### src/rtl/pwm_pkg.sv
// pwm_pkg: mode encodings and width helper shared by the multi-channel PWM driver.
package pwm_pkg;
  localparam logic [1:0] MODE_OFF     = 2'b00;
  localparam logic [1:0] MODE_CONST   = 2'b01;
  localparam logic [1:0] MODE_BREATHE = 2'b10;
  localparam logic [1:0] MODE_CHASE   = 2'b11;
  function automatic int clog2(input int v);
    int r = 0;
    while ((1 << r) < v) r++;
    return r < 1 ? 1 : r;
  endfunction
endpackage

### src/rtl/pwm_chan.sv
// pwm_chan: one LED channel; folds the shared phase into a triangle level and
// compares it against the frame counter to produce a registered drive bit.
module pwm_chan import pwm_pkg::*; #(
  parameter int STEPS = 100,
  parameter int UNIT  = 10,
  parameter int OFS   = 0,
  parameter int LVL_W = 7,
  parameter int PH_W  = 8,
  parameter int CNT_W = 10
) (
  input  logic             clk,
  input  logic             rst,
  input  logic             en,
  input  logic [1:0]       mode,
  input  logic [LVL_W-1:0] duty,
  input  logic [PH_W-1:0]  phase,
  input  logic [CNT_W-1:0] cnt,
  output logic             led
);
  localparam int PW = PH_W + 1;
  logic [PW-1:0] sum, p;
  logic [LVL_W-1:0] level;
  logic led_d, led_q;
  always_comb begin
    sum = {1'b0, phase} + (mode == MODE_CHASE ? PW'(OFS) : '0);
    p = sum >= PW'(2*STEPS) ? sum - PW'(2*STEPS) : sum;
    level = mode == MODE_OFF ? '0
          : mode == MODE_CONST ? (duty > LVL_W'(STEPS) ? LVL_W'(STEPS) : duty)
          : LVL_W'(p <= PW'(STEPS) ? p : PW'(2*STEPS) - p);
    led_d = en && (int'(cnt) < int'(level) * UNIT);
  end
  always_ff @(posedge clk or negedge rst)
    if (!rst) led_q <= 1'b0;
    else led_q <= led_d;
  assign led = led_q;
endmodule

### src/rtl/pwm_breathe_multi.sv
// pwm_breathe_multi: N-channel PWM LED driver with off, constant, breathe and
// phase-staggered chase modes sharing one frame counter and breathe phase.
module pwm_breathe_multi import pwm_pkg::*; #(
  parameter int N_CH            = 15,
  parameter int STEPS           = 100,
  parameter int UNIT            = 10,
  parameter int FRAMES_PER_STEP = 500,
  parameter int PH_OFF          = 13,
  localparam int LVL_W          = clog2(STEPS + 1)
) (
  input  logic             clk,
  input  logic             rst,
  input  logic             en,
  input  logic [1:0]       mode,
  input  logic [LVL_W-1:0] duty,
  output logic [N_CH-1:0]  led,
  output logic             step_tick,
  output logic             dir
);
  localparam int PH_W  = clog2(2*STEPS);
  localparam int CNT_W = clog2(STEPS*UNIT);
  localparam int FR_W  = clog2(FRAMES_PER_STEP);
  logic [CNT_W-1:0] cnt_q, cnt_d;
  logic [FR_W-1:0] frame_cnt_q, frame_cnt_d;
  logic [PH_W-1:0] phase_q, phase_d;
  logic [1:0] mode_q, mode_d;
  logic [LVL_W-1:0] duty_q, duty_d;
  logic step_tick_q, step_tick_d, dir_q, dir_d, frame_end, run, wrap;
  always_comb begin
    frame_end = cnt_q == CNT_W'(STEPS*UNIT-1);
    run = mode_q == MODE_BREATHE || mode_q == MODE_CHASE;
    wrap = frame_end && run && frame_cnt_q == FR_W'(FRAMES_PER_STEP-1);
    cnt_d = (!en || frame_end) ? '0 : cnt_q + 1'b1;
    frame_cnt_d = (!en || wrap) ? '0 : (frame_end && run) ? frame_cnt_q + 1'b1 : frame_cnt_q;
    phase_d = !en ? '0 : !wrap ? phase_q : phase_q == PH_W'(2*STEPS-1) ? '0 : phase_q + 1'b1;
    mode_d = (!en || frame_end) ? mode : mode_q;
    duty_d = (!en || frame_end) ? duty : duty_q;
    step_tick_d = en && wrap;
    dir_d = phase_d < PH_W'(STEPS);
  end
  always_ff @(posedge clk or negedge rst)
    if (!rst) begin
      cnt_q       <= '0;
      frame_cnt_q <= '0;
      phase_q     <= '0;
      mode_q      <= MODE_OFF;
      duty_q      <= '0;
      step_tick_q <= 1'b0;
      dir_q       <= 1'b1;
    end else begin
      cnt_q       <= cnt_d;
      frame_cnt_q <= frame_cnt_d;
      phase_q     <= phase_d;
      mode_q      <= mode_d;
      duty_q      <= duty_d;
      step_tick_q <= step_tick_d;
      dir_q       <= dir_d;
    end
  for (genvar i = 0; i < N_CH; i++) begin : g_ch
    pwm_chan #(
      .STEPS(STEPS), .UNIT(UNIT), .OFS((i*PH_OFF) % (2*STEPS)),
      .LVL_W(LVL_W), .PH_W(PH_W), .CNT_W(CNT_W)
    ) u_chan (
      .clk(clk), .rst(rst), .en(en), .mode(mode_q), .duty(duty_q),
      .phase(phase_q), .cnt(cnt_q), .led(led[i])
    );
  end
  assign step_tick = step_tick_q;
  assign dir = dir_q;
endmodule

### config.mk
export PLATFORM = asap7
export DESIGN_NAME = pwm_breathe_multi
export DESIGN_NICKNAME = d
export VERILOG_FILES = /design/src/rtl/pwm_pkg.sv /design/src/rtl/pwm_chan.sv /design/src/rtl/pwm_breathe_multi.sv
export SDC_FILE = /design/constraint.sdc
export NUM_CORES = 1
export LEC_CHECK = 0
export BUFFER_PORTS_ARGS = -buffer_cell BUFx2_ASAP7_75t_R
export CORE_ASPECT_RATIO = 2
export CORE_MARGIN = 2.5
export CORE_UTILIZATION = 40
export CORNER = WC
export CTS_BUF_LIST = BUFx8_ASAP7_75t_R
export DETAILED_ROUTE_END_ITERATION = 6
export SLEW_MARGIN = 20
export SYNTH_ARGS = -nofsm -noshare
export SYNTH_HDL_FRONTEND = slang
export SYNTH_SLANG_ARGS = --single-unit
### constraint.sdc
# times in ps, capacitances in fF
create_clock -name clk -period 2850 [get_ports clk]
set_clock_uncertainty 10 [all_clocks]
set_input_delay 570 -clock clk [delete_from_list [all_inputs] [get_ports clk]]
set_output_delay 570 -clock clk [all_outputs]
set_load 1 [all_outputs]
==> results of run 1 <==
cells by family after synthesis:
kind of cell	synth area share
xor gates and xnor gates	0.169
adders and majority gates	0.0583
other	0.000181
and+or+nand+nor	0.277
DFF	0.0831
AOI/OAI and AO/OA	0.327
buffers and inverters	0.0850
cell type report:
cell class / count / area [sq um]
Multi-Input combinational cell: 1731 / 201
Inverter: 132 / 5.79
Tie cell: 53 / 2.32
Timing Repair Buffer: 71 / 5.42
Tap cell: 256 / 7.46
Clock inverter: 3 / 0.758
Sequential cell: 53 / 20.1
Clock buffer: 5 / 0.875
Fill cell: 3054 / 355
power by group through the flow:
stage / clock network (mW) / logic, mW / registers (mW)
CTS: 0.0132 / 0.0642 / 0.0145
floorplan: 0 / 0.0598 / 0.0143
finish: 0.0128 / 0.0644 / 0.0145
global placement: 0 / 0.0635 / 0.0148
global route: 0.0138 / 0.0669 / 0.0145
detailed placement: 0 / 0.0641 / 0.0148
worst min-delay path, stage by stage (launching register included):
cell and delay (ps):
DFFASRHQNx1 90, NAND2x1 17, AND3x1 23
registers in the layout, indices dropped and copies added, names as in the netlist:
name and count:
cnt_q 10, dir 1, duty_q 7, frame_cnt_q 9, g_ch.u_chan.led 15, mode_q 2, phase_q 8, step_tick 1
metal layers:
layer,vias to the layer above,share of wire,global-route usage
M4,166,0.053,0.00653
M3,967,0.58,0.217
M1,7178,-,-
M2,11100,0.31,0.154
M6,11,0.00045,0.000273
M5,9,0.052,0.0325
M7,-,0.0033,0.00231
synthesized netlist by cell type (43+ instances only):
cell type / number
OA211x2: 62
BUFx2: 144
NAND2x1: 129
AND3x1: 77
INVx1: 132
MAJx2: 50
AND2x2: 116
XNOR2x2: 197
AO21x1: 159
DFFASRHQNx1: 53
OR3x1: 108
XOR2x2: 43
OA21x2: 148
OR4x1: 44
OR2x2: 86
NOR2x1: 95
OAI21x1: 80
stage by stage:
stage	util	setup slack (ps)	total power, mW
6_report	0.407	1424	0.0917
2_1_floorplan	-	1684	0.0741
4_1_cts	0.407	1446	0.0919
3_3_place_gp	0.404	1474	0.0783
3_5_place_dp	0.404	1457	0.0789
5_1_grt	0.407	1390	0.0952
worst min-delay path by stage:
stage | start | cells after the start | slack, ps | end
after floorplan | frame_cnt_q[7]$_DFFE_PN0P_ | 2 | 88 | frame_cnt_q[7]$_DFFE_PN0P_
after global placement | frame_cnt_q[7]$_DFFE_PN0P_ | 2 | 92 | frame_cnt_q[7]$_DFFE_PN0P_
after detailed placement | frame_cnt_q[7]$_DFFE_PN0P_ | 2 | 92 | frame_cnt_q[7]$_DFFE_PN0P_
after CTS | frame_cnt_q[7]$_DFFE_PN0P_ | 2 | 92 | frame_cnt_q[7]$_DFFE_PN0P_
after global routing | frame_cnt_q[7]$_DFFE_PN0P_ | 2 | 94 | frame_cnt_q[7]$_DFFE_PN0P_
final | frame_cnt_q[7]$_DFFE_PN0P_ | 2 | 93 | frame_cnt_q[7]$_DFFE_PN0P_
==> metrics.cfg, run 1 <==
[cells_and_area]
final_common_cell=XNOR2x2
syn2layout_area_growth_pct=0.838
final_nets=2096
postLayoutCellArea_sq_um=244
final_cell_mix=XNOR2x2, AO21x1, OA21x2, INVx1, NAND2x1
drive_gt1_frac=0.412
final_cells=2304
diodes=0

[drt]
drt.antenna.violating_nets=0
wl_per_cell_um=2.88
first_pass_iters=4
finalWirelength_mm=6.65
vias=19500
wl_m3_mm=3.86
remaining_drc_errors=0
wl_m4_um=353
drt-vias-per-instance=8.45
wl_m2_mm=2.07
drt-initial-drc-count=431

[timing]
tightest_slew_ps=254
slew_violations=0
rsz0062_at_grt=no
holdWs_ps=92.9
setup_violations=0
setup_tns_ps=0
finalCritPeriodShare=0.501
hold_violations=0
period_needed_ps=1426
max_freq_mhz=701
slew_headroom=0.205

[worst_setup_path]
worstSetupStartpointType=flip-flop
path_depth=22
r2r_slack_ps=1424
path_class=flip-flop to flip-flop
critical_path.top_delay_family=compound AO/OA/AOI/OAI gates
startpoint=mode_q[0]$_DFFE_PN0P_
reg2reg_from=mode_q[0]$_DFFE_PN0P_
cp_data_required_time_ps=2887
crit_arrival_ps=1463
critPathSlowestCell=BUFx2
endpoint_kind=flip-flop
crit_end=g_ch[11].u_chan.led$_DFF_PN0_
critPathMaxStageDelay_ps=118
cp_num_buf_inv=2
reg2reg_depth=22
rr_endpoint=g_ch[11].u_chan.led$_DFF_PN0_
critPathMaxFanout=34
path_cells=BUFx2 > NOR2x2 > BUFx2 > OA211x2 > XNOR2x2 > OR4x1 > AO22x1 > AO21x1 > NAND2x1 > AO211x2 > OA211x2 > XNOR2x2 > OR3x1 > MAJx2 > MAJx2 > FAx1 > AO21x1 > OA21x2 > OA21x2 > OA21x2 > OA211x2 > AO21x1

[placed_design]
port-buffer-count=28
place.gp.congestion=0.624
place_inst=2296
place_area_sq_um=242
dp_hpwl_mm=5.46

[clocking]
clk_pin_slew_ps=37
cts_setup_buffers=0
cts_repair_resize_count=0
clock-sinks=53
clkLatencyLatePin_ps=80
cts_max_level=2
cts_tree=built
root_buffer=BUFx8
cts_hold_buf=0
clk_path_buf_depth=2
cts_buffers=5

[power]
internal-power_mw=0.0494
p_per_area_nw_per_um2=376
switching_share=0.426
power_switching_mw=0.0391
seq_power_share=0.158
power.share.combinational=0.702
power_frac_clock=0.140
peakVddDrop_uv=249
leakage_nw=3170

[logic_synthesis]
syn_avg_cell_area_sq_um=0.115
ys.warnings.count=1
synth_seq_area_share=0.0831
yosys-top-cells-area=XNOR2x2, DFFASRHQNx1, OA21x2, AO21x1, NAND2x1
yosys.cell_types.count=49
yosys.area.top_type=XNOR2x2
yosys_most_used_dff=DFFASRHQNx1
syn_area_sq_um=242
synth_top_area_share=0.131
postSynthCellCount=2100
ys_seq_elements=53
async_reset_ff_frac=1.00

[die]
num_io_pins=29
fp-row-count=128
die_w_um=22.4
dieArea_sq_um=891
start_util=0.404
die_h_um=39.8
coreArea_sq_um=599

[run]
maxCapViolations=0

[global_route]
grtUsageTotal=0.0868
overflow=0
grt_pass1_vias=17500
grt_max_degree=53
grt_pass1_wl_mm=9.84

[outcome]
outcome=completed

[hold_path]
worstHoldPathType=flip-flop to flip-flop

No activity file was read; power rests on OpenSTA's default activity.
==> inputs of run 2 (changes only) <==
- clock period: 2850 -> 1360 ps (I/O delays scaled with it)
==> metrics.cfg, run 2 (synthesis results as in run 1) <==
[timing]
tightest_slew_ps=226  ; -27.8 ps
setup_tns_ps=0  ; unchanged
hold_violations=0  ; unchanged
setup_violations=0  ; unchanged
period_needed_ps=1292  ; -135 ps
max_freq_mhz=774  ; +10%
finalCritPeriodShare=0.950  ; +0.449
slew_violations=0  ; unchanged
rsz0062_at_grt=no
slew_headroom=0.292  ; +0.0867

[worst_setup_path]
path_class=flip-flop to flip-flop
crit_end=g_ch[9].u_chan.led$_DFF_PN0_
rr_endpoint=g_ch[9].u_chan.led$_DFF_PN0_
startpoint=phase_q[4]$_DFF_PN0_
worstSetupStartpointType=flip-flop
r2r_slack_ps=68  ; -1355 ps
reg2reg_from=phase_q[4]$_DFF_PN0_
endpoint_kind=flip-flop
crit_arrival_ps=1354  ; -110 ps
cp_data_required_time_ps=1422  ; -1465 ps
reg2reg_depth=22  ; unchanged
critPathMaxFanout=24  ; -29%

[power]
power_frac_clock=0.136  ; -0.004
internal-power_mw=0.103  ; +110%
power_switching_mw=0.0812  ; +110%
p_per_area_nw_per_um2=765  ; +100%
peakVddDrop_uv=469  ; +89%
switching_share=0.432  ; +0.00602
leakage_nw=3220  ; +1.6%
power.share.combinational=0.703  ; about the same
seq_power_share=0.161  ; +0.003

[cells_and_area]
final_cells=2323  ; +0.82%
final_cell_mix=XNOR2x2, AO21x1, OA21x2, INVx1, NAND2x1
final_common_cell=XNOR2x2
diodes=0  ; unchanged
syn2layout_area_growth_pct=1.50
n_fill_cell=3041  ; -0.43%
drive_gt1_frac=0.418  ; +0.00540
largest_reg_flops=15  ; unchanged
final_nets=2115  ; +0.91%

[die]
num_io_pins=29  ; unchanged
dieArea_sq_um=891  ; unchanged
fp-row-count=128  ; unchanged
coreArea_sq_um=599  ; unchanged
start_util=0.404  ; unchanged
die_h_um=39.8  ; unchanged
die_w_um=22.4  ; unchanged

[drt]
vias=19500  ; +0.28%
drt-vias-per-instance=8.40  ; -0.54%
first_pass_iters=4  ; unchanged
drt.antenna.violating_nets=0  ; unchanged
drt-initial-drc-count=422  ; -2.1%
wl_per_cell_um=2.92  ; +1.3%
finalWirelength_mm=6.79  ; +2.2%
remaining_drc_errors=0  ; unchanged

[clocking]
clk_pin_slew_ps=34  ; -3 ps
cts_max_level=2  ; unchanged
clk_path_buf_depth=2  ; unchanged
cts_hold_buf=0  ; unchanged
root_buffer=BUFx8
cts_setup_buffers=0  ; unchanged
clock-sinks=53  ; unchanged
cts_repair_resize_count=0  ; unchanged
cts_tree=built
clkLatencyLatePin_ps=78  ; -3 ps
cts_buffers=5  ; unchanged

[global_route]
grt_pass1_wl_mm=9.96  ; +1.2%
grt_max_degree=46  ; -13%
overflow=0  ; unchanged
grt_pass1_vias=17400  ; -0.55%
grtUsageTotal=0.0885  ; +0.00170

[hold_path]
hold-path-cell-count=2  ; unchanged
worstHoldPathType=flip-flop to flip-flop

[placed_design]
port-buffer-count=28  ; unchanged
place.gp.congestion=0.638  ; +2.3%
dp_hpwl_mm=5.63  ; +3.0%
place_inst=2315  ; +0.83%

[outcome]
outcome=completed

[run]
maxCapViolations=0  ; unchanged

[run 2: cell type report]
type,count,area (sq um),area share
Timing Repair Buffer,90,7.33,0.0299
Tie cell,53,2.32,0.00944
Tap cell,256,7.46,0.0304
Clock inverter,3,0.452,0.00184
Sequential cell,53,20.1,0.0818
Inverter,132,5.79,0.0236
Multi-Input combinational cell,1731,201,0.819
Clock buffer,5,0.875,0.00356
[run 2: stage by stage]
step           worst slack [ps]  area (sq um)   util  total power [mW]  hold WS (ps)
2_1_floorplan               194           244      -             0.152          88.1
3_5_place_dp               84.2           244  0.408             0.163          92.6
5_1_grt                    32.8           246  0.410             0.195          98.6
3_3_place_gp               88.3           244  0.408             0.161          91.0
6_report                   68.2           246  0.410             0.188          93.1
4_1_cts                    81.5           246  0.410             0.188          93.5
[run 2: worst min path at each step]
stage,from,to,slack (ps)
6_report,frame_cnt_q[7]$_DFFE_PN0P_,frame_cnt_q[7]$_DFFE_PN0P_,93
5_1_grt,frame_cnt_q[7]$_DFFE_PN0P_,frame_cnt_q[7]$_DFFE_PN0P_,99
4_1_cts,frame_cnt_q[7]$_DFFE_PN0P_,frame_cnt_q[7]$_DFFE_PN0P_,93
3_5_place_dp,frame_cnt_q[7]$_DFFE_PN0P_,frame_cnt_q[7]$_DFFE_PN0P_,93
3_3_place_gp,frame_cnt_q[7]$_DFFE_PN0P_,frame_cnt_q[7]$_DFFE_PN0P_,91
2_1_floorplan,frame_cnt_q[7]$_DFFE_PN0P_,frame_cnt_q[7]$_DFFE_PN0P_,88
[run 2: metal layers]
layer | up-vias | GRT usage | routed length, um
M7 | - | 0 | 0
M6 | 0 | 0 | 0
M5 | 0 | 0.0371 | 415
M4 | 164 | 0.00640 | 361
M3 | 1028 | 0.222 | 3990
M2 | 11100 | 0.154 | 2030
M1 | 7211 | - | -
[run 2: worst max-delay path: stages, from the launching register on]
cell	delay [ps]
DFFASRHQNx1	155
BUFx5	94
OA21x2	54
AO21x1	26
AO32x1	63
AOI211x1	83
OR3x1	66
AO221x1	56
AOI21x1	49
OR2x2	51
XNOR2x1	31
AO21x1	65
OR3x1	42
INVx1	12
OR5x1	73
NAND2x1	28
FAx1	55
OR3x1	65
OAI21x1	13
AO32x1	43
AOI221x1	31
AO221x1	56
OA211x2	50
[run 2: power groups by stage]
stage | registers (mW) | logic [mW] | clock network, mW
2_1_floorplan | 0.0299 | 0.122 | 0
4_1_cts | 0.0303 | 0.132 | 0.0262
3_5_place_dp | 0.0310 | 0.132 | 0
5_1_grt | 0.0304 | 0.138 | 0.0272
3_3_place_gp | 0.0309 | 0.130 | 0
6_report | 0.0303 | 0.132 | 0.0255
==> inputs of run 3 (changes only) <==
- CTS_BUF_LIST: BUFx8_ASAP7_75t_R -> BUFx4_ASAP7_75t_R
==> metrics.cfg, run 3 (synthesis results as in run 1) <==
[outcome]
outcome=completed

[worst_setup_path]
path_class=flip-flop to flip-flop
cp_data_required_time_ps=1444  ; +23 ps
cpMostUsedCell=OR3x1
cp_num_buf_inv=2  ; unchanged
critical_path.top_delay_family=compound AO/OA/AOI/OAI gates
critPathMaxStageDelay_ps=162  ; +7 ps
critPathMaxFanout=24  ; unchanged
worstSetupStartpointType=flip-flop
r2r_slack_ps=65  ; -4 ps
path_cells=BUFx5 > OA21x2 > AO21x1 > AO32x1 > AOI211x1 > OR3x1 > AO221x1 > AOI21x1 > OR2x2 > XNOR2x1 > AO21x1 > OR3x1 > INVx1 > OR5x1 > NAND2x1 > FAx1 > OR3x1 > OAI21x1 > AO32x1 > AOI221x1 > AO221x1 > OA211x2
critPathSlowestCell=DFFASRHQNx1
endpoint_kind=flip-flop
crit_arrival_ps=1380  ; +26 ps

[timing]
finalCritPeriodShare=0.952  ; +0.00259
setup_violations=0  ; unchanged
slew_headroom=0.284  ; -0.00855
period_needed_ps=1295  ; +3.52 ps
setup_tns_ps=0  ; unchanged
rsz0062_at_grt=no
max_freq_mhz=772  ; -0.27%
tightest_slew_ps=229  ; +2.73 ps
hold_violations=0  ; unchanged
holdWs_ps=92.7  ; -0.382 ps
slew_violations=0  ; unchanged

[power]
power.share.combinational=0.723  ; +0.020
power_mw=0.183  ; -2.7%
leakage_nw=3210  ; -0.26%
seq_power_share=0.165  ; +0.004
peakVddDrop_uv=390  ; -17%
internal-power_mw=0.0987  ; -4.5%
p_per_area_nw_per_um2=745  ; -2.6%
switching_share=0.442  ; +0.00954
power_switching_mw=0.0807  ; -0.60%
power_frac_clock=0.112  ; -0.024

[clocking]
clkLatencyLatePin_ps=97  ; +19 ps
clk_pin_slew_ps=52  ; +18 ps
cts_hold_buf=0  ; unchanged
clock-sinks=53  ; unchanged
cts_repair_resize_count=0  ; unchanged
clk_path_buf_depth=2  ; unchanged
cts_max_level=2  ; unchanged
cts_setup_buffers=0  ; unchanged
root_buffer=BUFx4
cts_tree=built
cts_buffers=5  ; unchanged

[cells_and_area]
final_common_cell=XNOR2x2
final_nets=2115  ; unchanged
drive_gt1_frac=0.418  ; unchanged
diodes=0  ; unchanged
final_cell_mix=XNOR2x2, AO21x1, OA21x2, INVx1, NAND2x1
largest_reg_flops=15  ; unchanged
utilization=0.409  ; -0.000608
syn2layout_area_growth_pct=1.35

[die]
start_util=0.404  ; unchanged
dieArea_sq_um=891  ; unchanged
coreArea_sq_um=599  ; unchanged
die_h_um=39.8  ; unchanged
die_w_um=22.4  ; unchanged
num_io_pins=29  ; unchanged
fp-row-count=128  ; unchanged

[global_route]
grt_pass1_wl_mm=9.96  ; about the same
grtUsageTotal=0.0885  ; about the same
grt_pass1_vias=17400  ; +0.092%
overflow=0  ; unchanged
grt_max_degree=46  ; unchanged

[hold_path]
worstHoldPathType=flip-flop to flip-flop

[drt]
first_pass_iters=5  ; +1
drt.antenna.violating_nets=0  ; unchanged
drt-initial-drc-count=414  ; -1.9%
remaining_drc_errors=0  ; unchanged
vias=19600  ; +0.26%
wl_per_cell_um=2.93  ; about the same
wl_m3_mm=3.98  ; -0.13%
finalWirelength_mm=6.80  ; about the same
drt-vias-per-instance=8.42  ; +0.26%
wl_m4_um=347  ; -3.9%
wl_m2_mm=2.04  ; +0.49%

[placed_design]
port-buffer-count=28  ; unchanged
dp_hpwl_mm=5.63  ; unchanged
place.gp.congestion=0.638  ; unchanged

[run]
maxCapViolations=0  ; unchanged

run 3: metrics by stage:
step           setup slack [ps]  instance area (sq um)  instances
2_1_floorplan               194                    244       2152
3_3_place_gp               88.3                    244       2315
3_5_place_dp               84.2                    244       2315
4_1_cts                    79.0                    245       2323
5_1_grt                    30.9                    245       2323
6_report                   64.7                    245       2323
run 3: tightest hold or removal path, stage by stage, from the launching register on:
cell and delay (ps):
DFFASRHQNx1 95, NAND2x1 17, AND3x1 23
run 3: final cells by class:
| type | instances | area (sq um) |
|---|---|---|
| Fill cell | 3042 | 354 |
| Multi-Input combinational cell | 1731 | 201 |
| Sequential cell | 53 | 20.1 |
| Tap cell | 256 | 7.46 |
| Timing Repair Buffer | 90 | 7.33 |
| Inverter | 132 | 5.79 |
| Tie cell | 53 | 2.32 |
| Clock buffer | 5 | 0.510 |
| Clock inverter | 3 | 0.452 |
run 3: path summary, 6_finish.rpt:
path	from	endpoint	depth (start not counted)
max	phase_q[4]$_DFF_PN0_	g_ch[9].u_chan.led$_DFF_PN0_	22
min	frame_cnt_q[7]$_DFFE_PN0P_	frame_cnt_q[7]$_DFFE_PN0P_	2
max reg2reg	phase_q[4]$_DFF_PN0_	g_ch[9].u_chan.led$_DFF_PN0_	22
min reg2reg	frame_cnt_q[7]$_DFFE_PN0P_	frame_cnt_q[7]$_DFFE_PN0P_	2
max in group asynchronous	rst	g_ch[10].u_chan.led$_DFF_PN0_	2
min in group asynchronous	rst	cnt_q[0]$_DFF_PN0_	1
run 3: per-layer routing:
layer  vias up  part of all wire  track usage
M1        7213                 -            -
M2       11200              0.30        0.153
M3        1016              0.59        0.222
M4         185             0.051      0.00657
M5           0             0.063       0.0383
M6           0                 0            0
M7           -                 0            0
run 3: power groups by stage:
stage	combinational [mW]	clock, mW	sequential [mW]
6_report	0.132	0.0204	0.0302
5_1_grt	0.138	0.0223	0.0303
4_1_cts	0.132	0.0213	0.0301
3_5_place_dp	0.132	0	0.0310
3_3_place_gp	0.130	0	0.0309
2_1_floorplan	0.122	0	0.0299
